==> config.mk <==
export PLATFORM = ihp-sg13g2
export DESIGN_NAME = pipe_stage_skid_reg
export DESIGN_NICKNAME = d
export VERILOG_FILES = /design/src/rtl/pipe_stage_skid_reg.sv
export SDC_FILE = /design/constraint.sdc
export NUM_CORES = 1
export LEC_CHECK = 0
export BUFFER_PORTS_ARGS = -buffer_cell sg13g2_buf_2
export CORE_ASPECT_RATIO = 1.1
export CORE_MARGIN = 20
export CORE_UTILIZATION = 38
export CTS_CLUSTER_SIZE = 5
export DETAILED_ROUTE_END_ITERATION = 12
export PLACE_DENSITY_LB_ADDON = 0.08
export SKIP_CTS_REPAIR_TIMING = 1
export SLEW_MARGIN = 0
export SYNTH_ARGS = -nofsm -noshare
export SYNTH_HDL_FRONTEND = slang
export SYNTH_SLANG_ARGS = --single-unit
==> constraint.sdc <==
create_clock -name clock -period 0.9 [get_ports clock]
set_input_delay 0.045 -clock clock [delete_from_list [all_inputs] [get_ports clock]]
set_output_delay 0.045 -clock clock [all_outputs]
set_load 0.02 [all_outputs]
==> src/rtl/pipe_stage_skid_reg.sv <==
// Pipeline stage register with valid/ready handshake backed by a 2-entry skid buffer.
// Latency: 1 cycle from acceptance into an empty stage to out_valid; 1 entry/cycle sustained.
// Backpressure: in_ready depends only on registered state (~skid valid), never on out_ready.
//
// Ports: clock/reset (sync, active-high), flush (sync kill of held entries),
//   in_valid/in_ready/in_ctrl/in_dest/in_data   upstream side (word 0 in LSBs of in_data)
//   out_valid/out_ready/out_ctrl/out_dest/out_data downstream side (out_ctrl gated by out_valid)
// Optional macro PIPE_STAGE_PERF_EN adds saturating stall_cnt / bubble_cnt outputs.
module pipe_stage_skid_reg #(
    parameter int CTRL_W    = 4,
    parameter int DEST_W    = 5,
    parameter int DATA_W    = 32,
    parameter int NUM_WORDS = 2
) (
    input  logic                          clock,
    input  logic                          reset,
    input  logic                          flush,
    input  logic                          in_valid,
    output logic                          in_ready,
    input  logic [CTRL_W-1:0]             in_ctrl,
    input  logic [DEST_W-1:0]             in_dest,
    input  logic [NUM_WORDS*DATA_W-1:0]   in_data,
    output logic                          out_valid,
    input  logic                          out_ready,
    output logic [CTRL_W-1:0]             out_ctrl,
    output logic [DEST_W-1:0]             out_dest,
    output logic [NUM_WORDS*DATA_W-1:0]   out_data
`ifdef PIPE_STAGE_PERF_EN
    ,
    output logic [15:0]                   stall_cnt,
    output logic [15:0]                   bubble_cnt
`endif
);

    typedef struct packed {
        logic [CTRL_W-1:0]           ctrl;
        logic [DEST_W-1:0]           dest;
        logic [NUM_WORDS*DATA_W-1:0] data;
    } entry_t;

    entry_t m_q, s_q, in_ent;
    logic   m_v, s_v;
    logic   up_fire, dn_fire;

    assign in_ent   = '{ctrl: in_ctrl, dest: in_dest, data: in_data};
    assign in_ready = ~s_v & ~reset;
    assign up_fire  = in_valid & in_ready;
    assign dn_fire  = m_v & out_ready;

    assign out_valid = m_v;
    // Bubbles must never carry live write enables downstream.
    assign out_ctrl  = m_q.ctrl & {CTRL_W{m_v}};
    assign out_dest  = m_q.dest;
    assign out_data  = m_q.data;

    always_ff @(posedge clock) begin
        if (reset) begin
            m_v <= 1'b0;
            s_v <= 1'b0;
            m_q <= '0;
            s_q <= '0;
        end else if (flush) begin
            // Only valid bits drop; data fields keep stale contents.
            m_v <= 1'b0;
            s_v <= 1'b0;
        end else if (~m_v | dn_fire) begin
            if (s_v) begin
                // in_ready is low while S is occupied, so nothing new arrives here.
                m_q <= s_q;
                m_v <= 1'b1;
                s_v <= 1'b0;
            end else if (up_fire) begin
                m_q <= in_ent;
                m_v <= 1'b1;
            end else begin
                m_v <= 1'b0;
            end
        end else if (up_fire) begin
            s_q <= in_ent;
            s_v <= 1'b1;
        end
    end

`ifdef PIPE_STAGE_PERF_EN
    // Counters survive flush; only reset clears them.
    always_ff @(posedge clock) begin
        if (reset) begin
            stall_cnt  <= '0;
            bubble_cnt <= '0;
        end else begin
            if (in_valid & ~in_ready & (stall_cnt != 16'hFFFF))
                stall_cnt <= stall_cnt + 16'd1;
            if (~m_v & (bubble_cnt != 16'hFFFF))
                bubble_cnt <= bubble_cnt + 16'd1;
        end
    end
`endif

endmodule

==> ihp-sg13g2_excerpts/config.mk <==
# Excerpt of ihp-sg13g2/config.mk
# A value set with ?= is a default, which the design's own settings replace.
export DONT_USE_CELLS += \
sg13g2_lgcp_1 \
sg13g2_sighold \
sg13g2_slgcp_1 \
sg13g2_dfrbp_2
export MIN_ROUTING_LAYER    ?= Metal2
export MAX_ROUTING_LAYER    ?= Metal5
==> ihp-sg13g2_excerpts/tech.lef <==
# Excerpt of ihp-sg13g2/lef/sg13g2_tech.lef
LAYER Metal1
  TYPE ROUTING ;
  DIRECTION HORIZONTAL ;
  PITCH 0.42 ;
  WIDTH 0.16 ;
END Metal1
LAYER Metal2
  TYPE ROUTING ;
  DIRECTION VERTICAL ;
  PITCH 0.48 ;
  WIDTH 0.20 ;
END Metal2
LAYER Metal3
  TYPE ROUTING ;
  DIRECTION HORIZONTAL ;
  PITCH 0.42 ;
  WIDTH 0.20 ;
END Metal3
LAYER Metal4
  TYPE ROUTING ;
  DIRECTION VERTICAL ;
  PITCH 0.48 ;
  WIDTH 0.20 ;
END Metal4
LAYER Metal5
  TYPE ROUTING ;
  DIRECTION HORIZONTAL ;
  PITCH 0.42 ;
  WIDTH 0.20 ;
END Metal5
# Excerpt of ihp-sg13g2/lef/sg13g2_stdcell.lef
SITE CoreSite
  CLASS CORE ;
  SIZE 0.48 BY 3.78 ;
END CoreSite
==> ihp-sg13g2_excerpts/setRC.tcl <==
# Excerpt of ihp-sg13g2/setRC.tcl
# Resistance in kohm and capacitance in pF, per um of wire. Final timing uses extracted values instead.
set_layer_rc -layer Metal2 -resistance 2.53519E-03 -capacitance 1.69121E-04
set_layer_rc -layer Metal3 -resistance 1.54329E-03 -capacitance 1.82832E-04
set_layer_rc -layer Metal4 -resistance 6.31424E-04 -capacitance 1.66454E-04
set_layer_rc -layer Metal5 -resistance 6.84051E-04 -capacitance 8.57431E-05
set_wire_rc -signal -resistance 2.07259E-03 -capacitance 1.73072E-04
set_wire_rc -clock -resistance 2.48603E-03 -capacitance 1.44812E-04
==> ihp-sg13g2_excerpts/cells.lib <==
/* Parts of the Liberty data used for synthesis and timing (excerpt, values as in the source). It
   holds, for a selection of cell families, the type with the most total area after synthesis of run
   1. It also covers part of the worst setup path after synthesis of run 1. Delay tables are given
   for some arcs of that path, cut to the rows and columns near its slews and loads. Of an arc's
   conditions, only those that set its delay on the path are kept. Other cells, attributes and
   tables are omitted. */
/* ihp-sg13g2/lib/sg13g2_stdcell_typ_1p20V_25C.lib */
library (sg13g2_stdcell_typ_1p20V_25C) {
  delay_model : table_lookup;
  capacitive_load_unit (1,pf);
  leakage_power_unit : "1pW";
  time_unit : "1ns";
  voltage_unit : "1V";
  nom_temperature : 25;
  nom_voltage : 1.2;
  operating_conditions (sg13g2_stdcell_typ_1p20V_25C) {
    process : 1;
    temperature : 25;
    voltage : 1.2;
  }
  lu_table_template (TIMING_DELAY_7x7ds1) {
    variable_1 : input_net_transition;
    variable_2 : total_output_net_capacitance;
  }
  cell (sg13g2_buf_1) {
    area : 7.2576;
    cell_leakage_power : 110.317;
    pin (X) {
      direction : "output";
      function : "A";
    }
    pin (A) {
      direction : "input";
      capacitance : 0.00226339;
    }
  }
  cell (sg13g2_buf_16) {
    area : 45.36;
    pin (X) {
      direction : "output";
      function : "A";
      timing () {
        related_pin : "A";
        timing_sense : positive_unate;
        timing_type : combinational;
        cell_fall (TIMING_DELAY_7x7ds1) {
          index_1 ("0.0186, 0.0966");
          index_2 ("0.001, 0.3744");
          values ( \
            "0.0631229, 0.12956", \
            "0.100157, 0.167888" \
          );
        }
      }
    }
    pin (A) {
      direction : "input";
      capacitance : 0.0170499;
    }
  }
  cell (sg13g2_buf_8) {
    area : 23.5872;
    pin (X) {
      direction : "output";
      function : "A";
      timing () {
        related_pin : "A";
        timing_sense : positive_unate;
        timing_type : combinational;
        cell_fall (TIMING_DELAY_7x7ds1) {
          index_1 ("0.0186, 0.0966");
          index_2 ("0.001, 0.1872");
          values ( \
            "0.0630408, 0.128584", \
            "0.100198, 0.166951" \
          );
        }
      }
    }
    pin (A) {
      direction : "input";
      capacitance : 0.00856578;
    }
  }
  cell (sg13g2_dfrbpq_1) {
    area : 48.9888;
    cell_leakage_power : 510.516;
    pin (Q) {
      direction : "output";
      function : "IQ";
      timing () {
        related_pin : "CLK";
        timing_sense : non_unate;
        timing_type : rising_edge;
        cell_rise (TIMING_DELAY_7x7ds1) {
          index_1 ("0.0186, 0.0966");
          index_2 ("0.0234, 0.039");
          values ( \
            "0.221556, 0.264872", \
            "0.259702, 0.303134" \
          );
        }
      }
    }
    pin (CLK) {
      direction : "input";
      capacitance : 0.00276968;
    }
    pin (D) {
      direction : "input";
      capacitance : 0.00141962;
    }
    pin (RESET_B) {
      direction : "input";
      capacitance : 0.00508666;
    }
    ff (IQ,IQN) {
      clear : "RESET_B'";
      clocked_on : "CLK";
      next_state : "D";
    }
  }
  cell (sg13g2_mux2_1) {
    area : 18.144;
    cell_leakage_power : 246.339;
    pin (X) {
      direction : "output";
      function : "(!S*A0)+(S*A1)";
      timing () {
        related_pin : "S";
        timing_sense : negative_unate;
        timing_type : combinational;
        when : "(A0 * !A1)";
        cell_rise (TIMING_DELAY_7x7ds1) {
          index_1 ("0.0186, 0.0966, 0.174");
          index_2 ("0.001, 0.0234");
          values ( \
            "0.115562, 0.184804", \
            "0.148863, 0.218209", \
            "0.169573, 0.238893" \
          );
        }
      }
    }
    pin (A0) {
      direction : "input";
      capacitance : 0.00278055;
    }
    pin (A1) {
      direction : "input";
      capacitance : 0.00288461;
    }
    pin (S) {
      direction : "input";
      capacitance : 0.00505031;
    }
  }
  cell (sg13g2_nand2b_1) {
    area : 9.072;
    cell_leakage_power : 128.618;
    pin (Y) {
      direction : "output";
      function : "!(!A_N*B)";
      timing () {
        related_pin : "B";
        timing_sense : negative_unate;
        timing_type : combinational;
        cell_fall (TIMING_DELAY_7x7ds1) {
          index_1 ("0.0966, 0.174");
          index_2 ("0.001, 0.0234");
          values ( \
            "0.0611691, 0.167966", \
            "0.0754259, 0.198831" \
          );
        }
      }
    }
    pin (A_N) {
      direction : "input";
      capacitance : 0.00224218;
    }
    pin (B) {
      direction : "input";
      capacitance : 0.00302537;
    }
  }
  cell (sg13g2_nor2b_1) {
    area : 9.072;
    cell_leakage_power : 130.258;
    pin (Y) {
      direction : "output";
      function : "!(A+!B_N)";
    }
    pin (A) {
      direction : "input";
      capacitance : 0.00292348;
    }
    pin (B_N) {
      direction : "input";
      capacitance : 0.00226593;
    }
  }
  cell (sg13g2_or3_1) {
    area : 12.7008;
    pin (X) {
      direction : "output";
      function : "(A+B+C)";
      timing () {
        related_pin : "A";
        timing_sense : positive_unate;
        timing_type : combinational;
        cell_fall (TIMING_DELAY_7x7ds1) {
          index_1 ("0.0186, 0.0966, 0.174");
          index_2 ("0.001, 0.0234, 0.039");
          values ( \
            "0.132965, 0.207909, 0.245782", \
            "0.159973, 0.235072, 0.273302", \
            "0.178827, 0.255109, 0.293378" \
          );
        }
      }
    }
    pin (A) {
      direction : "input";
      capacitance : 0.00259423;
    }
    pin (B) {
      direction : "input";
      capacitance : 0.00252763;
    }
    pin (C) {
      direction : "input";
      capacitance : 0.00240308;
    }
  }
}
== The excerpt's cells in the synthesized netlist of run 1 ==
{| class="wikitable"
|+ Cells by type
! library cell !! number !! total area (µm²)
|-
| dfrbpq_1 || 148 || 7250.3
|-
| mux2_1 || 146 || 2649.0
|-
| nor2b_1 || 156 || 1415.2
|-
| buf_1 || 96 || 696.7
|-
| nand2b_1 || 76 || 689.5
|-
| buf_16 || 6 || 272.2
|-
| buf_8 || 10 || 235.9
|-
| or3_1 || 1 || 12.7
|-
| other types (10) || 176 || 1457.0
|-
| all cells || 815 || 14678.5
|}

== Worst setup path after synthesis of run 1, arc by arc ==
Ideal clock, no wire load.

* Kind: reg-to-reg
* Clock arrival at the launching flip-flop: 0.0000 ns

{| class="wikitable"
|+ Arc by arc
! library cell !! arc !! transitions !! slew at the input (ns) !! output load (pF) !! arc delay (ns)
|-
| dfrbpq_1 || CLK -> Q || rise -> rise || 0.0000 || 0.0363 || 0.2482
|-
| nand2b_1 || B -> Y || rise -> fall || 0.1546 || 0.0117 || 0.1290
|-
| or3_1 || A -> X || fall -> fall || 0.0936 || 0.0084 || 0.1838
|-
| buf_8 || A -> X || fall -> fall || 0.0506 || 0.1156 || 0.1189
|-
| buf_16 || A -> X || fall -> fall || 0.0587 || 0.0500 || 0.0910
|-
| mux2_1 || S -> X || fall -> rise || 0.0266 || 0.0014 || 0.1202
|}

* Data arrival time: 0.8911 ns
* Data required time: 0.7819 ns
* Slack: -0.1092 ns

==> impl_metrics.json, run 1 <==
{
  "cp_num_buf_inv": 4,
  "clock_tree.root_cell": "buf_8",
  "rsz0062_at_grt": "yes",
  "cts-buffers-inserted": 49,
  "finalWirelength_mm": 27.72,
  "finClkSkew_ns": 0.004607,
  "drv_fanout": 1,
  "synth_warnings": 1,
  "drc": 0,
  "vdd_drop_max_uv": 12310,
  "die_x_um": 227.4,
  "dp_hpwl_mm": 21.23,
  "crit_chain": "inv_2, a221oi_1, buf_4, buf_8, buf_8, mux2_1",
  "finalSetupViolations": 147,
  "grt_start_max_net_pins": 17,
  "drive_gt1_share_pct": 21.50,
  "insertion_delay_ns": 0.37,
  "worst_slew_pin_slew_ns": 0.1744,
  "cpMaxStageDelayCell": "dfrbpq_2",
  "synth_area_leaders": "dfrbpq_1 (49%), mux2_1 (18%), nor2b_1 (9.6%)",
  "path_max_fanout": 8,
  "max_freq_mhz": 956.2,
  "taps": 0,
  "ant_nets": 0,
  "grt_pass1_vias": 6295,
  "worst_slew_margin_rel_pct": 93.05,
  "synthCells": 815,
  "drt_first_iter_violations": 196,
  "fin_crit_sh_pct": 116.2,
  "cp-end-kind": "flip-flop",
  "firstDrtPassIters": 4,
  "cts_tree": "built",
  "worst_slack_ns": -0.1458,
  "slew_viol_final": 0,
  "areaGrowthSynthToFinish_pct": 40.69,
  "nFillCells": 2096,
  "seqCellArea_um2": 7254,
  "core_um2": 37500,
  "period_needed_ns": 1.046,
  "crit_path_max_incr_delay_ns": 0.21,
  "viasPerCell": 4.753,
  "max_cap_viol_count": 0,
  "critical-path-top-delay-family": "buffers and inverters",
  "grtUsageTotal_pct": 6.454,
  "yosysSeqAreaShare_pct": 49.39,
  "dp_cells": 1102,
  "clk_pin_slew_ns": 0.03,
  "yosysMostFrequentCell": "nor2b_1",
  "cp_common_cell": "buf_8",
  "synthFlopType": "dfrbpq_1",
  "synth_common_cells": "nor2b_1 (156), dfrbpq_1 (148), mux2_1 (146)",
  "reg2reg_slack_ns": -0.15,
  "hold_violations": 1,
  "crit_required_ns": 1.15,
  "arrival_ns": 1.30,
  "syn_area_um2": 14680,
  "syn_area_per_cell_um2": 18.01,
  "grt_pass1_wl_mm": 41.27,
  "cts_sinks": 148,
  "htreeDepth": 5,
  "multi_input_area_um2": 6078,
  "antenna_found_initial": 0,
  "hold_class": "in -> reg",
  "dieArea_um2": 55970,
  "p_leak_nw": 1211,
  "wl_per_cell_um": 22.07,
  "critPathLaunchType": "flip-flop",
  "overflow": 0,
  "diodes": 0,
  "power.density_nw_per_um2": 870.0,
  "synth_cell_types": 18,
  "synth-seq-cells": 148,
  "violations": "negative hold slack, max-fanout violations, negative setup slack",
  "power_mw": 17.97,
  "fp.dieH_um": 246.1,
  "fin_hold_ws_ns": -0.01312,
  "synth_top_area_share_pct": 49.39,
  "gp_congestion": 0.5111,
  "rows": 53,
  "path_class": "reg -> reg",
  "vias": 5970,
  "clk_path_buf_depth": 3,
  "final_cells": 1256,
  "final_nets": 1324,
  "initial_utilization_pct": 39.14,
  "yosys.area.top_type": "dfrbpq_1",
  "status": "finished, violations left",
  "ios": 153,
  "io_buffers": 152
}
worst paths after layout:
check	startpoint	endpoint	cells past startpoint
setup reg to reg	s_v	out_data[29]	6
hold reg to reg	out_data[24]	out_data[24]	2
hold / removal	in_valid	s_v	4
setup / recovery	s_v	out_data[29]	6
layer usage:
layer / vias up / wire (um) / part of all wire, % / global-route usage, %
Metal1: 3440 / - / - / -
Metal2: 2501 / 14630 / 53 / 14.86
Metal3: 29 / 12800 / 46 / 11.23
Metal4: 0 / 297 / 1.1 / 0.06199
Metal5: - / 0 / 0 / 0
cell type report:
cell class / instances / share of cell area, %
clock buffers: 49 / 7.283
inverters: 2 / 0.06150
multi-input cells: 536 / 29.43
tie cells: 148 / 5.201
clock inverters: 12 / 0.3163
flip-flops and latches: 148 / 35.13
repair buffers: 361 / 22.58
sequential cells by signal, indices dropped and copies added (netlist names):
register and count:
m_q 4, out_data 64, out_dest 5, out_valid 1, s_q 73, s_v 1
layout by cell type (no fill, tap or decap):
master and count:
or3_1 1, dfrbpq_1 146, nor2_1 1, nor3_1 1, buf_4 5, nor3_2 1, and2_1 3, nand2_1 73
buf_2 171, nor2b_1 156, tiehi 148, inv_2 1, a221oi_1 1, or2_1 1, nand2b_1 76, buf_16 35
and2_2 1, dfrbpq_2 2, buf_1 74, buf_8 52, a21oi_1 73, a21oi_2 1, mux2_1 146, inv_1 13
dlygate4sd3_1 73, nor2_2 1
through the flow:
stage	util, %	hold slack [ns]	setup TNS (ns)	instance area, um^2	worst slack, ns
global route	55.07	0.007654	-19.76	20650	-0.1818
detailed placement	45.39	0.2498	-15.37	17020	-0.2452
floorplan	-	0.1762	-5.011	15750	-0.04311
global placement	45.39	0.2477	-15.08	17020	-0.2509
CTS	49.57	-0.1530	-14.30	18590	-0.2793
finish	55.07	-0.01312	-14.20	20650	-0.1458
where the power goes:
part	switching, mW	internal (mW)
Clock	2.32	5.30
Sequential	0.0437	9.09
Combinational	0.515	0.687
cells by family after synthesis:
kind of cell | count (synthesis) | synth area share (%)
and+or+nand+nor | 315 | 18.57
DFF | 148 | 49.39
muxes | 146 | 18.05
buffers and inverters | 130 | 9.271
AOI/OAI and AO/OA | 75 | 4.672
other | 1 | 0.04944
worst reg2reg max path: cells and delay by family (launching register included):
kind | cells | stage delay, ns
compound gates | 1 | 0.17
buf+inv | 4 | 0.38
flops | 1 | 0.21
mux | 1 | 0.16
No activity file was read; power rests on OpenSTA's default activity.
==> inputs of run 2 (changes only) <==
==> constraint.sdc (replaced) <==
create_clock -name clock -period 1.2 [get_ports clock]
set_input_delay 0.06 -clock clock [delete_from_list [all_inputs] [get_ports clock]]
set_output_delay 0.06 -clock clock [all_outputs]
set_load 0.02 [all_outputs]
==> run 2 against run 1 <==
Against the previous run:
- non-clock buffer count shrank 33
- largest power group unchanged
- routed wire length shrank 1.7%
- clock skew shrank 0.0017 ns
- critical path depth is the same
- critical path type unchanged
- the run ends with max-fanout violations unresolved
==> impl_metrics.json, run 2 (synthesized netlist as in run 1, its figures left out) <==
{
  "crit_cells": 6,
  "die_x_um": 227.4,
  "status": "finished, violations left",
  "firstDrtPassIters": 4,
  "hold_start": "reset",
  "largest_reg_flops": 73,
  "nFillCells": 2122,
  "cp_num_buf_inv": 4,
  "clk_path_buf_depth": 3,
  "antenna_found_initial": 0,
  "p_leak_nw": 1262,
  "power_mw": 13.41,
  "fp.dieH_um": 246.1,
  "crit_chain": "inv_1, a221oi_1, buf_2, buf_8, buf_4, mux2_1",
  "gp_congestion": 0.5040,
  "grt_pass1_wl_mm": 41.22,
  "core_um2": 37500,
  "drv_fanout": 1,
  "dieArea_um2": 55970,
  "cpMaxStageDelayCell": "dfrbpq_1",
  "hold_class": "in -> reg",
  "cts_sinks": 148,
  "violations": "max-fanout violations",
  "cts_tree": "built",
  "reg2reg_slack_ns": 0.08,
  "hold_depth": 4,
  "overflow": 0,
  "fin_hold_ws_ns": 0.1542,
  "worst_slew_margin_rel_pct": 91.80,
  "period_needed_ns": 1.116,
  "slew_viol_final": 0,
  "finalWirelength_mm": 27.26,
  "path_max_fanout": 8,
  "crit_path_max_incr_delay_ns": 0.23,
  "drive_gt1_share_pct": 18.81,
  "crit_required_ns": 1.45,
  "rsz0062_at_grt": "no",
  "clock_tree.root_cell": "buf_8",
  "final_nets": 1291,
  "wl_per_cell_um": 22.29,
  "grt_start_max_net_pins": 17,
  "taps": 0,
  "dp_hpwl_mm": 20.41,
  "drt-metal2-wl_mm": 14.74,
  "cts-buffers-inserted": 49,
  "dr_wl_metal3_mm": 12.42,
  "hold_end": "out_data[56]",
  "arrival_ns": 1.36,
  "clk_pin_slew_ns": 0.03,
  "initial_utilization_pct": 39.14,
  "critPathLaunchType": "flip-flop",
  "post-route-util_pct": 52.01,
  "grt_pass1_vias": 6282,
  "hold_violations": 0,
  "layout_commonest_cell": "buf_2",
  "diodes": 0,
  "max_freq_mhz": 896.4,
  "power.density_nw_per_um2": 687.6,
  "finalSetupViolations": 0,
  "cp-end-kind": "flip-flop",
  "vdd_drop_max_uv": 10740,
  "vias": 5910,
  "top_register": "s_q",
  "io_buffers": 152,
  "r2r_end": "out_data[12]",
  "setup_tns_ns": 0,
  "areaGrowthSynthToFinish_pct": 32.89,
  "drc": 0,
  "grtUsageTotal_pct": 6.406,
  "fin_crit_sh_pct": 92.97,
  "rows": 53,
  "max_cap_viol_count": 0,
  "finClkSkew_ns": 0.002905,
  "insertion_delay_ns": 0.37,
  "ios": 153,
  "r2r-start": "s_v",
  "final_cell_mix": "buf_2 (168), nor2b_1 (156), dfrbpq_1 (148), tiehi (148), mux2_1 (146)",
  "ant_nets": 0,
  "viasPerCell": 4.832,
  "wl_metal4_um": 106,
  "ff2ff_path_depth": 6,
  "htreeDepth": 5,
  "critical-path-top-delay-family": "buffers and inverters",
  "drt_first_iter_violations": 228,
  "worst_slew_pin_slew_ns": 0.2055,
  "path_class": "reg -> reg"
}
-- run 2: changes by cell type in the layout (fill, tap and decap cells not counted), moves of 2 or more --
cell / delta
buf_4: +2
buf_8: -13
buf_1: -5
dfrbpq_1: +2
buf_16: -19
dfrbpq_2: -2
dlygate4sd3_1: +5
buf_2: -3
-- run 2: report_power, final --
group          switching [mW]  internal (mW)  total [mW]
clock network            1.75           3.98        5.73
logic                   0.374          0.457       0.832
registers              0.0322           6.82        6.85
total                    2.16           11.3        13.4
-- run 2: tightest hold or removal path, cell delays in order --
cell and delay [ns]:
buf_2 0.10, buf_1 0.14, a21oi_1 0.06, mux2_1 0.09
-- run 2: area by class of cell --
| cell class | instances | area, um^2 | share of cell area, % |
|---|---|---|---|
| Sequential cell | 148 | 7250 | 37.17 |
| Multi-Input combinational cell | 536 | 6060 | 31.07 |
| Timing Repair Buffer | 328 | 3542 | 18.16 |
| Clock buffer | 49 | 1504 | 7.711 |
| Tie cell | 148 | 1074 | 5.506 |
| Clock inverter | 12 | 65.32 | 0.3349 |
| Inverter | 2 | 10.89 | 0.05581 |
-- run 2: through the flow --
stage	std cells	instance area, um^2	setup slack (ns)
after CTS	1145	18190	0.01127
after detailed placement	1084	16630	0.02337
after global placement	1084	16630	0.02011
final	1223	19510	0.08440
after global routing	1223	19510	0.00002620
after floorplan	962	15750	0.1908
-- run 2: per-layer routing --
metal / GRT usage, % / up-vias / share of wire (%)
Metal3: 10.77 / 16 / 46
Metal2: 15.29 / 2517 / 54
Metal4: 0 / 0 / 0.39
Metal5: 0 / - / 0
Metal1: - / 3377 / -
-- run 2: worst max-delay path by stage --
| stage | end | from |
|---|---|---|
| global route | out_data[7] | s_v |
| finish | out_data[12] | s_v |
| CTS | in_ready | s_v |
| global placement | out_data[46] | reset |
| floorplan | s_q[0] | out_valid |
| detailed placement | out_data[45] | s_v |
==> inputs of run 3 (changes only) <==
--- a/config.mk
+++ b/config.mk
@@ -9,6 +9,7 @@
 export CORE_ASPECT_RATIO = 1.1
 export CORE_MARGIN = 20
 export CORE_UTILIZATION = 38
+export CTS_BUF_LIST = sg13g2_buf_16
 export CTS_CLUSTER_SIZE = 5
 export DETAILED_ROUTE_END_ITERATION = 12
 export PLACE_DENSITY_LB_ADDON = 0.08
==> constraint.sdc (replaced) <==
create_clock -name clock -period 1.2 [get_ports clock]
set_input_delay 0.12 -clock clock [delete_from_list [all_inputs] [get_ports clock]]
set_output_delay 0.12 -clock clock [all_outputs]
set_load 0.02 [all_outputs]
==> run 3 against run 2 <==
Against the previous run:
- the flow still finishes with violations (max-fanout violations)
- non-clock buffer count decreased by 72
- highest routed layer unchanged
- design area shrank 2.6%
- power rose by 16%
- critical endpoint is now out_data[63]
- die area did not move
- sequential power hardly changed
==> impl_metrics.json, run 3 (synthesized netlist as in run 1, its figures left out) <==
{
  "fin_crit_sh_pct": 92.42,
  "final_cells": 1151,
  "path_class": "reg -> reg",
  "dr_wl_metal3_mm": 12.57,
  "grt_start_max_net_pins": 17,
  "diodes": 0,
  "path_max_fanout": 7,
  "clk_pin_slew_ns": 0.02,
  "grt_pass1_vias": 6218,
  "p_switching_mw": 2.475,
  "fp.dieH_um": 246.1,
  "violations": "max-fanout violations",
  "dp_hpwl_mm": 20.93,
  "clk_path_buf_depth": 3,
  "insertion_delay_ns": 0.29,
  "clock_tree.root_cell": "buf_16",
  "status": "finished, violations left",
  "antenna_found_initial": 0,
  "period_needed_ns": 1.109,
  "drt_first_iter_violations": 170,
  "slew_viol_final": 0,
  "initial_utilization_pct": 39.14,
  "placed_area_um2": 16640,
  "overflow": 0,
  "max_freq_mhz": 901.7,
  "gp_congestion": 0.5045,
  "largest_reg_flops": 73,
  "rsz0062_at_grt": "no",
  "p_sw_share_pct": 15.90,
  "final_cell_mix": "buf_2 (168), nor2b_1 (156), tiehi (148), dfrbpq_1 (147), mux2_1 (146)",
  "worst_slack_ns": 0.09094,
  "taps": 0,
  "wl_metal4_um": 19,
  "p_leak_nw": 1279,
  "seqPwrFrac_pct": 44.1,
  "hold_violations": 0,
  "design_area_um2": 19000,
  "reg2reg_slack_ns": 0.09,
  "finClkSkew_ns": 0.004112,
  "layout_commonest_cell": "buf_2",
  "viasPerCell": 4.922,
  "die_x_um": 227.4,
  "final_nets": 1219,
  "wl_per_cell_um": 23.57,
  "post-place-ws_ns": 0.004143,
  "worst_slew_margin_rel_pct": 91.90,
  "drt-metal2-wl_mm": 14.54,
  "worst_slew_pin_slew_ns": 0.2031,
  "ios": 153,
  "finalSetupViolations": 0,
  "drive_gt1_share_pct": 20.16,
  "drv_fanout": 1,
  "cp-end-kind": "flip-flop",
  "grtUsageTotal_pct": 6.554,
  "grt_pass1_wl_mm": 42.01,
  "areaGrowthSynthToFinish_pct": 29.43,
  "dieArea_um2": 55970,
  "core_um2": 37500,
  "vdd_drop_max_uv": 12760,
  "cts_tree": "built",
  "power_mw": 15.57,
  "crit_required_ns": 1.37,
  "rows": 53,
  "critPathLaunchType": "flip-flop",
  "power.density_nw_per_um2": 819.3,
  "hold_class": "in -> reg",
  "drc": 0,
  "post-route-util_pct": 50.66,
  "cts-buffers-inserted": 49,
  "cts_sinks": 148,
  "ant_nets": 0,
  "vias": 5665,
  "dp_cells": 1086,
  "htreeDepth": 5,
  "top_register": "s_q",
  "arrival_ns": 1.27,
  "p_clk_share_pct": 51.6,
  "firstDrtPassIters": 4,
  "max_cap_viol_count": 0,
  "io_buffers": 152,
  "p_int_mw": 13.09,
  "finalWirelength_mm": 27.13,
  "comb_power_share_pct": 4.4
}
[run 3: final timing paths]
kind               startpoint  cells after the start      endpoint
setup reg to reg    out_valid                      5  out_data[63]
hold reg to reg     out_valid                      2           s_v
setup / recovery    out_valid                      5  out_data[63]
hold / removal    in_data[46]                      2       s_q[46]
[run 3: power groups by stage]
| stage | logic, mW | clock network [mW] | registers [mW] |
|---|---|---|---|
| 2_1_floorplan | 0.459 | 0 | 6.89 |
| 3_3_place_gp | 0.674 | 0 | 6.91 |
| 3_5_place_dp | 0.675 | 0 | 6.91 |
| 4_1_cts | 0.678 | 8.13 | 6.86 |
| 5_1_grt | 0.754 | 8.37 | 6.87 |
| 6_report | 0.678 | 8.03 | 6.86 |
[run 3: final cells by class]
type                    count  area [um^2]
clock inverters            12        65.32
fillers                  2172        18510
clock buffers              49         2223
tie cells                 148         1074
repair buffers            256         2304
flip-flops and latches    148         7252
inverters                   2        10.89
multi-input cells         536         6069
[run 3: routing by layer]
metal	global-route usage (%)	part of all wire [%]	vias to the layer above
Metal1	-	-	3237
Metal2	15.57	54	2422
Metal3	11.07	46	6
Metal4	0	0.070	0
Metal5	0	0	-
[run 3: metrics by stage]
| stage | hold WS, ns | setup TNS, ns |
|---|---|---|
| global route | 0.003401 | 0 |
| detailed placement | 0.3229 | 0 |
| CTS | -0.002038 | -0.03949 |
| global placement | 0.3251 | 0 |
| finish | 0.03304 | 0 |
| floorplan | 0.2512 | 0 |
[run 3: worst max-delay path, stage by stage, from the launching register on]
cell and delay, ns:
dfrbpq_1 0.21, a221oi_1 0.22, buf_2 0.17, buf_4 0.14, buf_8 0.10, mux2_1 0.15
